[src/rtl/booth_pkg.sv]
// rtl/booth_pkg.sv - shared types, widths and saturation limits for the Booth dot-product datapath
// Contents: PROD_W (multiplier product width), state_t (ACC/DONE),
//           sat_max/sat_min (signed range limits for a given width).
package booth_pkg;

   localparam int PROD_W = 8;

   typedef enum logic {
      ACC  = 1'b0,
      DONE = 1'b1
   } state_t;

   // Largest positive value representable in a w-bit two's complement word.
   function automatic logic signed [63:0] sat_max(input int w);
      return (64'sd1 <<< (w - 1)) - 64'sd1;
   endfunction

   // Most negative value representable in a w-bit two's complement word.
   function automatic logic signed [63:0] sat_min(input int w);
      return -(64'sd1 <<< (w - 1));
   endfunction

endpackage

[src/rtl/booth_acc_add.sv]
// rtl/booth_acc_add.sv - combinational ACC_W signed adder of accumulator plus product, with overflow flag
// Ports: a   - current accumulator (ACC_W, signed)
//        b   - product from the multiplier (PROD_W, signed, sign-extended here)
//        sum - next accumulator value (wraps, or clamps when BOOTH_ACC_SAT_EN is defined)
//        ovf - the addition left the signed ACC_W range
// Build option: BOOTH_ACC_SAT_EN selects saturating instead of wrapping results.
module booth_acc_add
   import booth_pkg::*;
#(
   parameter int ACC_W = 12
) (
   input  logic signed [ACC_W-1:0]  a,
   input  logic signed [PROD_W-1:0] b,
   output logic signed [ACC_W-1:0]  sum,
   output logic                     ovf
);

   logic signed [ACC_W-1:0] b_ext;
   logic signed [ACC_W-1:0] sum_raw;

   // Size cast of a signed operand sign-extends.
   assign b_ext   = ACC_W'(b);
   assign sum_raw = a + b_ext;

   // Same-sign operands producing a different-sign result is the only overflow case.
   assign ovf = (a[ACC_W-1] == b_ext[ACC_W-1]) && (sum_raw[ACC_W-1] != a[ACC_W-1]);

`ifdef BOOTH_ACC_SAT_EN
   localparam logic signed [ACC_W-1:0] MAX_V = ACC_W'(sat_max(ACC_W));
   localparam logic signed [ACC_W-1:0] MIN_V = ACC_W'(sat_min(ACC_W));

   // On overflow both operands share a's sign, which gives the clamp direction.
   assign sum = ovf ? (a[ACC_W-1] ? MIN_V : MAX_V) : sum_raw;
`else
   assign sum = sum_raw;
`endif

endmodule

[src/rtl/booth_accum.sv]
// rtl/booth_accum.sv - frame accumulator behind the Booth multiplier: sums N_TERMS products per frame
// Ports: clk, rst (async, active-high), clr (sync frame abort)
//        in_valid/in_ready/product  - product stream from the multiplier
//        out_valid/out_ready        - frame result handshake
//        out_sum (ACC_W signed), out_ovf (sticky per-frame overflow)
// Build option: BOOTH_ACC_SAT_EN makes the accumulator saturate instead of wrap.
module booth_accum
   import booth_pkg::*;
#(
   parameter int N_TERMS = 4,
   parameter int ACC_W   = 12
) (
   input  logic                     clk,
   input  logic                     rst,
   input  logic                     clr,
   input  logic                     in_valid,
   output logic                     in_ready,
   input  logic signed [PROD_W-1:0] product,
   output logic                     out_valid,
   input  logic                     out_ready,
   output logic signed [ACC_W-1:0]  out_sum,
   output logic                     out_ovf
);

   localparam int CNT_W = $clog2(N_TERMS + 1);

   state_t                  state;
   logic signed [ACC_W-1:0] acc;
   logic [CNT_W-1:0]        cnt;
   logic signed [ACC_W-1:0] add_sum;
   logic                    add_ovf;
   logic                    last_term;

   booth_acc_add #(
      .ACC_W (ACC_W)
   ) u_add (
      .a   (acc),
      .b   (product),
      .sum (add_sum),
      .ovf (add_ovf)
   );

   // in_ready is forced low during reset so no product is taken while state is clearing.
   assign in_ready  = (state == ACC) && !rst;
   assign out_valid = (state == DONE);
   assign last_term = (cnt == CNT_W'(N_TERMS - 1));

   always_ff @(posedge clk or posedge rst) begin
      if (rst) begin
         state   <= ACC;
         acc     <= '0;
         cnt     <= '0;
         out_sum <= '0;
         out_ovf <= 1'b0;
      end else if (clr) begin
         // Abort wins over accept and over the output handshake; out_sum is kept.
         state   <= ACC;
         acc     <= '0;
         cnt     <= '0;
         out_ovf <= 1'b0;
      end else begin
         case (state)
            ACC: begin
               if (in_valid) begin
                  acc     <= add_sum;
                  cnt     <= cnt + CNT_W'(1);
                  out_ovf <= out_ovf | add_ovf;
                  if (last_term) begin
                     state   <= DONE;
                     out_sum <= add_sum;
                  end
               end
            end
            DONE: begin
               if (out_ready) begin
                  state   <= ACC;
                  acc     <= '0;
                  cnt     <= '0;
                  out_ovf <= 1'b0;
               end
            end
         endcase
      end
   end

endmodule

[config.mk]
export PLATFORM = ihp-sg13g2
export DESIGN_NAME = booth_accum
export DESIGN_NICKNAME = d
export VERILOG_FILES = /design/src/rtl/booth_pkg.sv /design/src/rtl/booth_acc_add.sv /design/src/rtl/booth_accum.sv
export SDC_FILE = /design/constraint.sdc
export NUM_CORES = 1
export LEC_CHECK = 0
export ABC_AREA = 1
export BUFFER_PORTS_ARGS = -buffer_cell sg13g2_buf_4
export CAP_MARGIN = 40
export CORE_MARGIN = 18
export CORE_UTILIZATION = 50
export CTS_BUF_LIST = sg13g2_buf_16
export DETAILED_ROUTE_END_ITERATION = 10
export PLACE_DENSITY = 0.76
export SETUP_SLACK_MARGIN = 0.2
export SLEW_MARGIN = 20
export SYNTH_ARGS = -nofsm -noshare
export SYNTH_HDL_FRONTEND = slang
export SYNTH_SLANG_ARGS = --single-unit
[constraint.sdc]
create_clock -name clk -period 1.42 [get_ports clk]
set_input_delay 0.213 -clock clk [delete_from_list [all_inputs] [get_ports clk]]
set_output_delay 0.213 -clock clk [all_outputs]
set_load 0.03 [all_outputs]
[ihp-sg13g2_excerpts/config.mk]
# Some lines of ihp-sg13g2/config.mk
# The design's config.mk overrides what is set with ?=.
export DONT_USE_CELLS += \
sg13g2_lgcp_1 \
sg13g2_sighold \
sg13g2_slgcp_1 \
sg13g2_dfrbp_2
export MIN_ROUTING_LAYER    ?= Metal2
export MAX_ROUTING_LAYER    ?= Metal5
[ihp-sg13g2_excerpts/tech.lef]
# Some lines of ihp-sg13g2/lef/sg13g2_tech.lef
LAYER Metal2
  TYPE ROUTING ;
  DIRECTION VERTICAL ;
  PITCH 0.48 ;
  WIDTH 0.20 ;
END Metal2
LAYER Metal3
  TYPE ROUTING ;
  DIRECTION HORIZONTAL ;
  PITCH 0.42 ;
  WIDTH 0.20 ;
END Metal3
LAYER Metal4
  TYPE ROUTING ;
  DIRECTION VERTICAL ;
  PITCH 0.48 ;
  WIDTH 0.20 ;
END Metal4
LAYER Metal5
  TYPE ROUTING ;
  DIRECTION HORIZONTAL ;
  PITCH 0.42 ;
  WIDTH 0.20 ;
END Metal5
# Some lines of ihp-sg13g2/lef/sg13g2_stdcell.lef
SITE CoreSite
  CLASS CORE ;
  SIZE 0.48 BY 3.78 ;
END CoreSite
[ihp-sg13g2_excerpts/setRC.tcl]
# Some lines of ihp-sg13g2/setRC.tcl
# kohm/um and pF/um, for estimates until the routed wires are extracted.
set_layer_rc -layer Metal2 -resistance 2.53519E-03 -capacitance 1.69121E-04
set_layer_rc -layer Metal3 -resistance 1.54329E-03 -capacitance 1.82832E-04
set_layer_rc -layer Metal4 -resistance 6.31424E-04 -capacitance 1.66454E-04
set_layer_rc -layer Metal5 -resistance 6.84051E-04 -capacitance 8.57431E-05
set_wire_rc -signal -resistance 2.07259E-03 -capacitance 1.73072E-04
set_wire_rc -clock -resistance 2.48603E-03 -capacitance 1.44812E-04
[ihp-sg13g2_excerpts/cells.lib]
/* Excerpt of the cell library that the flow read, with its values unchanged. Cells: for some kinds
   of gate, the type with the most instances after synthesis. It also covers part of the worst setup
   path after layout. Some of that path's arcs have their delay table, with only the index points
   near the path's slews and loads. Of an arc's conditions, only those that set its delay on the
   path are kept. Everything else is left out. */
/* ihp-sg13g2/lib/sg13g2_stdcell_typ_1p20V_25C.lib */
library (sg13g2_stdcell_typ_1p20V_25C) {
  delay_model : table_lookup;
  capacitive_load_unit (1,pf);
  leakage_power_unit : "1pW";
  time_unit : "1ns";
  voltage_unit : "1V";
  nom_temperature : 25;
  nom_voltage : 1.2;
  operating_conditions (sg13g2_stdcell_typ_1p20V_25C) {
    process : 1;
    temperature : 25;
    voltage : 1.2;
  }
  lu_table_template (TIMING_DELAY_7x7ds1) {
    variable_1 : input_net_transition;
    variable_2 : total_output_net_capacitance;
  }
  cell (sg13g2_dfrbpq_1) {
    area : 48.9888;
    cell_leakage_power : 510.516;
    pin (Q) {
      direction : "output";
      function : "IQ";
      max_capacitance : 0.3;
    }
    pin (CLK) {
      direction : "input";
      capacitance : 0.00276968;
      rise_capacitance : 0.00296935;
      fall_capacitance : 0.00253673;
    }
    pin (D) {
      direction : "input";
      capacitance : 0.00141962;
      rise_capacitance : 0.00140953;
      fall_capacitance : 0.00142972;
    }
    pin (RESET_B) {
      direction : "input";
      capacitance : 0.00508666;
      rise_capacitance : 0.00509659;
      fall_capacitance : 0.00507838;
    }
    ff (IQ,IQN) {
      clear : "RESET_B'";
      clocked_on : "CLK";
      next_state : "D";
    }
  }
  cell (sg13g2_dfrbpq_2) {
    area : 50.8032;
    pin (Q) {
      direction : "output";
      function : "IQ";
      max_capacitance : 0.6;
      timing () {
        related_pin : "CLK";
        timing_sense : non_unate;
        timing_type : rising_edge;
        cell_rise (TIMING_DELAY_7x7ds1) {
          index_1 ("0.0186, 0.0966, 0.174");
          index_2 ("0.001, 0.0468");
          values ( \
            "0.167479, 0.239245", \
            "0.205028, 0.276785", \
            "0.230715, 0.302456" \
          );
        }
      }
    }
    pin (CLK) {
      direction : "input";
      capacitance : 0.00277906;
      rise_capacitance : 0.00297907;
      fall_capacitance : 0.00254571;
    }
    pin (D) {
      direction : "input";
      capacitance : 0.00142328;
      rise_capacitance : 0.00141333;
      fall_capacitance : 0.00143324;
    }
    pin (RESET_B) {
      direction : "input";
      capacitance : 0.00513072;
      rise_capacitance : 0.00514108;
      fall_capacitance : 0.00512209;
    }
    ff (IQ,IQN) {
      clear : "RESET_B'";
      clocked_on : "CLK";
      next_state : "D";
    }
  }
  cell (sg13g2_inv_1) {
    area : 5.4432;
    cell_leakage_power : 63.0032;
    pin (Y) {
      direction : "output";
      function : "!(A)";
      max_capacitance : 0.3;
    }
    pin (A) {
      direction : "input";
      capacitance : 0.00286745;
      rise_capacitance : 0.0029192;
      fall_capacitance : 0.00281571;
    }
  }
  cell (sg13g2_nand2_1) {
    area : 7.2576;
    cell_leakage_power : 81.2456;
    pin (Y) {
      direction : "output";
      function : "!(A*B)";
      max_capacitance : 0.3;
    }
    pin (A) {
      direction : "input";
      capacitance : 0.00288593;
      rise_capacitance : 0.00292764;
      fall_capacitance : 0.00284422;
    }
    pin (B) {
      direction : "input";
      capacitance : 0.00297812;
      rise_capacitance : 0.00309603;
      fall_capacitance : 0.0028602;
    }
  }
  cell (sg13g2_nand3_1) {
    area : 9.072;
    pin (Y) {
      direction : "output";
      function : "!(A*B*C)";
      max_capacitance : 0.3;
      timing () {
        related_pin : "A";
        timing_sense : negative_unate;
        timing_type : combinational;
        cell_rise (TIMING_DELAY_7x7ds1) {
          index_1 ("0.0186, 0.0966");
          index_2 ("0.001, 0.0234");
          values ( \
            "0.0256186, 0.0893872", \
            "0.0492942, 0.132368" \
          );
        }
      }
    }
    pin (A) {
      direction : "input";
      capacitance : 0.00287977;
      rise_capacitance : 0.00291574;
      fall_capacitance : 0.0028438;
    }
    pin (B) {
      direction : "input";
      capacitance : 0.00300949;
      rise_capacitance : 0.00311491;
      fall_capacitance : 0.00290407;
    }
    pin (C) {
      direction : "input";
      capacitance : 0.00297917;
      rise_capacitance : 0.00310025;
      fall_capacitance : 0.00285809;
    }
  }
  cell (sg13g2_nor2_2) {
    area : 10.8864;
    pin (Y) {
      direction : "output";
      function : "!(A+B)";
      max_capacitance : 0.3;
      timing () {
        related_pin : "B";
        timing_sense : negative_unate;
        timing_type : combinational;
        cell_fall (TIMING_DELAY_7x7ds1) {
          index_1 ("0.0186, 0.0966");
          index_2 ("0.001, 0.0234");
          values ( \
            "0.0197571, 0.0476104", \
            "0.0386333, 0.0870498" \
          );
        }
      }
    }
    pin (A) {
      direction : "input";
      capacitance : 0.00580332;
      rise_capacitance : 0.0057576;
      fall_capacitance : 0.00584904;
    }
    pin (B) {
      direction : "input";
      capacitance : 0.00560432;
      rise_capacitance : 0.00575112;
      fall_capacitance : 0.00545751;
    }
  }
  cell (sg13g2_o21ai_1) {
    area : 9.072;
    cell_leakage_power : 126.64;
    pin (Y) {
      direction : "output";
      function : "!((A1+A2)*B1)";
      max_capacitance : 0.3;
      timing () {
        related_pin : "B1";
        timing_sense : negative_unate;
        timing_type : combinational;
        when : "(!A1 * A2)";
        cell_rise (TIMING_DELAY_7x7ds1) {
          index_1 ("0.0186, 0.0966");
          index_2 ("0.001, 0.0234");
          values ( \
            "0.0262113, 0.103863", \
            "0.049992, 0.147256" \
          );
        }
      }
    }
    pin (A1) {
      direction : "input";
      capacitance : 0.00337155;
      rise_capacitance : 0.00346418;
      fall_capacitance : 0.00327892;
    }
    pin (A2) {
      direction : "input";
      capacitance : 0.0033406;
      rise_capacitance : 0.00352754;
      fall_capacitance : 0.00315366;
    }
    pin (B1) {
      direction : "input";
      capacitance : 0.00320963;
      rise_capacitance : 0.00329962;
      fall_capacitance : 0.00311964;
    }
  }
}
# After elaboration in Yosys (flattened, before gate mapping)
# Cells that the tools add are included.
# op_classes
n_eq_ne	5
mux	17
n_reduce_logical	5
add_sub_neg	2
bitwise_logic	3
# op_table
op	count
12-bit 2-to-1 mux	3
12-bit case mux with 2 select lines	1
12-bit by 8-bit adder with 12-bit output	1
3-bit 2-to-1 mux	3
1-bit 2-to-1 mux	7
3-bit inequality test, second input constant	2
3-bit case mux with 2 select lines	1
1-bit case mux with 2 select lines	2
4-bit AND reduction	1
3-bit by 1-bit adder with 3-bit output, second input constant	1
3-bit by 2-bit equality test with 1-bit output, second input constant	1
1-bit logical AND	2
1-bit inverter	2
2-bit AND reduction	1
1-bit equality test	1
1-bit logical NOT	1
1-bit inequality test	1
1-bit bitwise OR	1
# totals
reg_bits	29
output_inout_bits	15
wordCells	37
inputBits	13

# Longest topological paths before layout
# depth
depth_word	7
mapped_depth	18
depth_no_buf	18

# Modules after synthesis
# Synthesis repeated with hierarchy kept, for this count alone.
# unflattened
hier_cells	220
hier_area_um2	3037.3
# modules_own_cells
mod	cells_per_inst	instances	seq_area_each_um2	area_per_inst_um2
booth_accum	145	1	1420.7	2304.3
booth_acc_add	75	1	0.0	733.0

# Worst setup path after synthesis
# No wires, ideal clock.
# synth_path
kind	input -> register
startpoint	input product[0]
endpoint	register out_sum[11]
setup_ns	0.127
path_buffers	0
setup_slack_ns	0.076
t_required_ns	1.293
stages	16
arrival_time_ns	1.217
cell_sequence	nand2_2 o21ai_1 nand2_1 nand2_2 nand2_2 nand2_2 nand2_2 nand2_2 nand2_2 nand2_2 nand3_1 nand2_2 nand3_1 nand2_2 xnor2_1 a21oi_1
# synth_via
elab_chain_len	1
# synth_rtl
item	line_no	rtl
start, declared	booth_accum.sv:18	input logic signed [PROD_W-1:0] product,
12-bit by 8-bit adder with 12-bit output	booth_acc_add.sv:23	assign sum_raw = a + b_ext;
end signal, assigned	booth_accum.sv:70	out_sum <= add_sum;
end, declared	booth_accum.sv:21	output logic signed [ACC_W-1:0] out_sum,
# Every way passes these cells.
# A chain may end at the register's enable or synchronous reset.

# Worst setup path after layout
# layout_path
startpoint	register acc[1]
endpoint	register acc[10]
# layout_via
elab_chain_len	4
# layout_rtl
item	line_no	rtl
start, declared	booth_accum.sv:28	logic signed [ACC_W-1:0] acc;
start signal, assigned	booth_accum.sv:65	acc <= add_sum;
12-bit by 8-bit adder with 12-bit output	booth_acc_add.sv:23	
12-bit 2-to-1 mux	booth_accum.sv:64	if (in_valid) begin
12-bit case mux with 2 select lines	booth_accum.sv:62	case (state)
12-bit 2-to-1 mux	booth_accum.sv:55	end else if (clr) begin
# Every way passes these cells. The select of a mux whose other input is x is not followed.

# Cells and area after synthesis, for the excerpt's cell types
# synth_cells_by_type
cell_type	count	area_um2
nand2_1	34	246.8
dfrbpq_1	29	1420.7
inv_1	25	136.1
o21ai_1	19	172.4
nand3_1	11	99.8
nor2_2	1	10.9
other types (14)	64	762.0
total	183	2848.6

# Cell delays on the worst setup path of the routed design
# Loads are pin plus wire capacitance. Wire resistance can move a delay away from a plain table lookup.
# layout_path_start
kind	register -> register
launch_clock_arrival_ns	0.1558
# layout_arcs
cell_type	pins	edge_in_out	input_wire_delay_ns	in_slew_ns	fanout	load_cap_pF	arc_delay_ns
dfrbpq_2	CLK to Q	rise to rise	0.0000	0.0196	3	0.0193	0.1965
nor2_2	B to Y	rise to fall	0.0002	0.0515	2	0.0108	0.0437
o21ai_1	A1 to Y	fall to rise	0.0002	0.0294	2	0.0076	0.1170
nand2_1	A to Y	rise to fall	0.0000	0.1090	1	0.0088	0.0952
nand2_2	A to Y	fall to rise	0.0001	0.0734	2	0.0105	0.0507
nand2_2	A to Y	rise to fall	0.0001	0.0451	1	0.0104	0.0568
nand2_2	A to Y	fall to rise	0.0001	0.0557	2	0.0133	0.0500
nand2_2	A to Y	rise to fall	0.0003	0.0452	1	0.0065	0.0478
nand2_2	A to Y	fall to rise	0.0001	0.0457	2	0.0102	0.0418
nand2_2	A to Y	rise to fall	0.0001	0.0386	2	0.0102	0.0545
nand2_1	A to Y	fall to rise	0.0001	0.0444	2	0.0069	0.0484
nand2b_1	B to Y	rise to fall	0.0001	0.0491	1	0.0040	0.0603
nand3_1	A to Y	fall to rise	0.0000	0.0398	2	0.0092	0.0571
nand3_1	A to Y	rise to fall	0.0001	0.0606	2	0.0150	0.1465
nand3b_1	B to Y	fall to rise	0.0003	0.1457	2	0.0088	0.0988
nand3_1	A to Y	rise to fall	0.0001	0.0742	1	0.0067	0.0988
o21ai_1	B1 to Y	fall to rise	0.0001	0.0852	1	0.0034	0.0567
# layout_path_end
arrival_time_ns	1.4786
t_required_ns	1.4416
setup_slack_ns	-0.0370

==> results.md <==
* Post-synth top area share at 49.87%
* Hold wc startpoint: out_ready
* Synth Cell Area at 2849 µm²
* Top FF cell, synth: dfrbpq_1
* DP HPWL at 3822 µm
* Boundary Pins at 28
* Tmin final at 1.457 ns
* Remaining antenna violation count after routing at 0
* Depth of the most critical reg-to-reg path at 16
* Starting Density at 52.97%
* Area growth syn-to-layout at 42.04%
* Max-fanout violation count at 0
* Placer Congestion at 0.4731
* Final nets at 275
* IO Port Bufs at 27
* Final Max Tran Viols at 0
* Total gr overflow at 0
* Count of cell types in the netlist at 20
* H-tree levels at 3
* Max VDD drop at 0.01149 V
* Startpoint class of the critical path: flop
* Worst hold path type: input port to flop
* Die height at 111.5 µm
* Worst EP arrival at 1.48 ns
* Total Routing Usage GR at 6.559%
* Cts hold-fix bufs at 0
* Root Buffer: buf_16
* Place WS at -0.06922 ns
* R2r endpoint: acc[10]
* Max cap viols at 0
* Die footprint at 12,430 µm²
* Pin count of the biggest net entering global routing at 9
* # diodes at 0
* Setup Crit Path Kind: flop to flop
* Unrepaired setup endpoints after global routing: yes
* Synth top area cells: dfrbpq_1, nand2_1, o21ai_1
* Status: complete, but fails checks
* Leakage at 124.2 nW
* Crit path cell chain: nor2_2 -> o21ai_1 -> nand2_1 -> nand2_2 -> nand2_2 -> nand2_2 -> nand2_2 -> nand2_2 -> nand2_2 -> nand2_1 -> nand2b_1 -> nand3_1 -> nand3_1 -> nand3b_1 -> nand3_1 -> o21ai_1
* Setup TNS at -0.1473 ns
* Crit path capture type: flop
* Final hold slack at 0.2869 ns
* Reg2reg start: acc[1]
* Hold EP: out_valid
* Tap cell count at 0
* Relative slew slack at 90.40%
* Clock buffer count from CTS at 9
* CP max-delay cell: dfrbpq_2
* Clk slew on worst S/H paths at 0.02 ns
* DR WL/cell at 21.80 µm
* FF+latch count, synth at 29
* DRC at 0
* Syn Area/Cell at 15.57 µm²
* Die width at 111.5 µm
* Worst-Margin Slew at 0.2407 ns
* First drt pass iteration count at 4
* Worst hold stages at 3
* Commonest non-fill, non-tap cell in the layout: buf_1
* Max incr delay on CP at 0.20 ns
* Post-synthesis net count at 196
* Synth Instances at 183
* Core box area at 5378 µm²
* Pwr dens at 916.3 nW/µm²
* Initial antenna violation count at 0
* Failing checks: setup timing
* Via count at 1,457
* CP required at 1.44 ns
* Synth area leader: dfrbpq_1
* Hold Vio Cnt, Final at 0
* Fmax at 686.3 MHz
* Insertion delay to the later sink of the worst-skew pair at 0.16 ns
* Yosys warnings at 1
* Final worst slack at -0.03701 ns
* Crit-path max FO at 3
* Fin crit share at 102.6%
* Sinks on Clock Net at 29
* Metal2 Wirelength at 3306 µm
* First-pass GRT wire length at 8755 µm
* Layout Skew at 0.003718 ns
* Total power at 3.707 mW
* Layout cell share with drive strength beyond 1 at 24.33%
* Post-synthesis sequential area ratio at 49.87%
* Vias/cell at 5.540
* Routed wl Metal3 at 2265 µm
* CTS max path bufs at 2
* CTS tree: built
* Commonest cells after routing, fill and taps aside: buf_1, nand2_1, inv_1, buf_4, dfrbpq_1
* Metal4 wire length at 158 µm
* Finished Cell Area at 4046 µm²
* FF-to-FF setup slack at -0.04 ns
* Detailed router's first-iteration violation count at 70
* Placed Area at 3346 µm²
* Final setup violating endpoints at 8
* Routed WL at 5734 µm
* Vias in the first global route at 1,432
* Row count at 19
* Most used cell, CP: nand2_2
Yosys cell counts (3+ instances only):
cell type / n
a21oi_1: 6
buf_1: 3
dfrbpq_1: 29
inv_1: 25
mux2_1: 8
nand2_1: 34
nand2_2: 10
nand2b_1: 5
nand3_1: 11
nor2_1: 9
o21ai_1: 19
xnor2_1: 5
xor2_1: 11
sequential cells by signal, summed over array words and instances, names as in the netlist:
signal,count
acc,12
cnt,3
out_ovf,1
out_sum,12
out_valid,1
area by class of cell:
type                    instances  area (µm²)
flip-flops and latches         29        1424
fillers                       216        1332
multi-input cells             125        1261
repair buffers                 72       800.2
clock buffers                   9       408.2
inverters                      25       136.1
clock inverters                 3       16.33
kinds of logic (layout without fill, tap and decap cells):
group / count (synthesis) / in the layout / synth area share, %
multiplexers: 8 / 8 / 5.096
AO/OA/AOI/OAI: 25 / 25 / 7.962
flip-flops: 29 / 29 / 49.87
XOR/XNOR: 16 / 16 / 8.153
AND/OR/NAND/NOR: 76 / 76 / 22.55
buffers and inverters: 29 / 109 / 6.369
worst max-delay path: cells and delay by family (launching register included):
kind / cells / cell delay, ns
simple gates: 14 / 0.96
compound gates: 2 / 0.18
flops: 1 / 0.20
what timing repair did:
item	CTS	global route
setup buffers	19	6
pin swaps	2	4
cloned	0	0
resized for setup	2	17
endpoints found under the setup margin	11	19
metal layers:
metal | vias to the layer above | part of all wire (%) | track usage, %
Metal5 | - | 0.052 | 0
Metal1 | 759 | - | -
Metal4 | 2 | 2.8 | 0
Metal3 | 37 | 40 | 9.575
Metal2 | 659 | 58 | 17.71
per-stage QoR:
stage	cells	utilization, %
6_report	263	75.24
5_1_grt	263	75.24
4_1_cts	257	72.77
3_5_place_dp	226	62.21
3_3_place_gp	226	62.21
2_1_floorplan	183	-
power by group:
part           total [mW]  switching, mW  internal, mW
registers            1.57          0.104          1.46
clock network        1.24          0.313         0.924
logic               0.904          0.471         0.434
total                3.71          0.888          2.82
worst max path at each step:
stage | slack [ns] | start | depth (start not counted) | end
floorplan | 0.08 | product[0] | 16 | out_sum[11]
global placement | -0.04 | product[0] | 17 | acc[11]
detailed placement | -0.07 | product[0] | 19 | out_ovf
CTS | 0.05 | acc[0] | 16 | acc[11]
global route | -0.17 | acc[0] | 16 | acc[11]
finish | -0.04 | acc[1] | 16 | acc[10]
(Power assumes the default switching activity.)
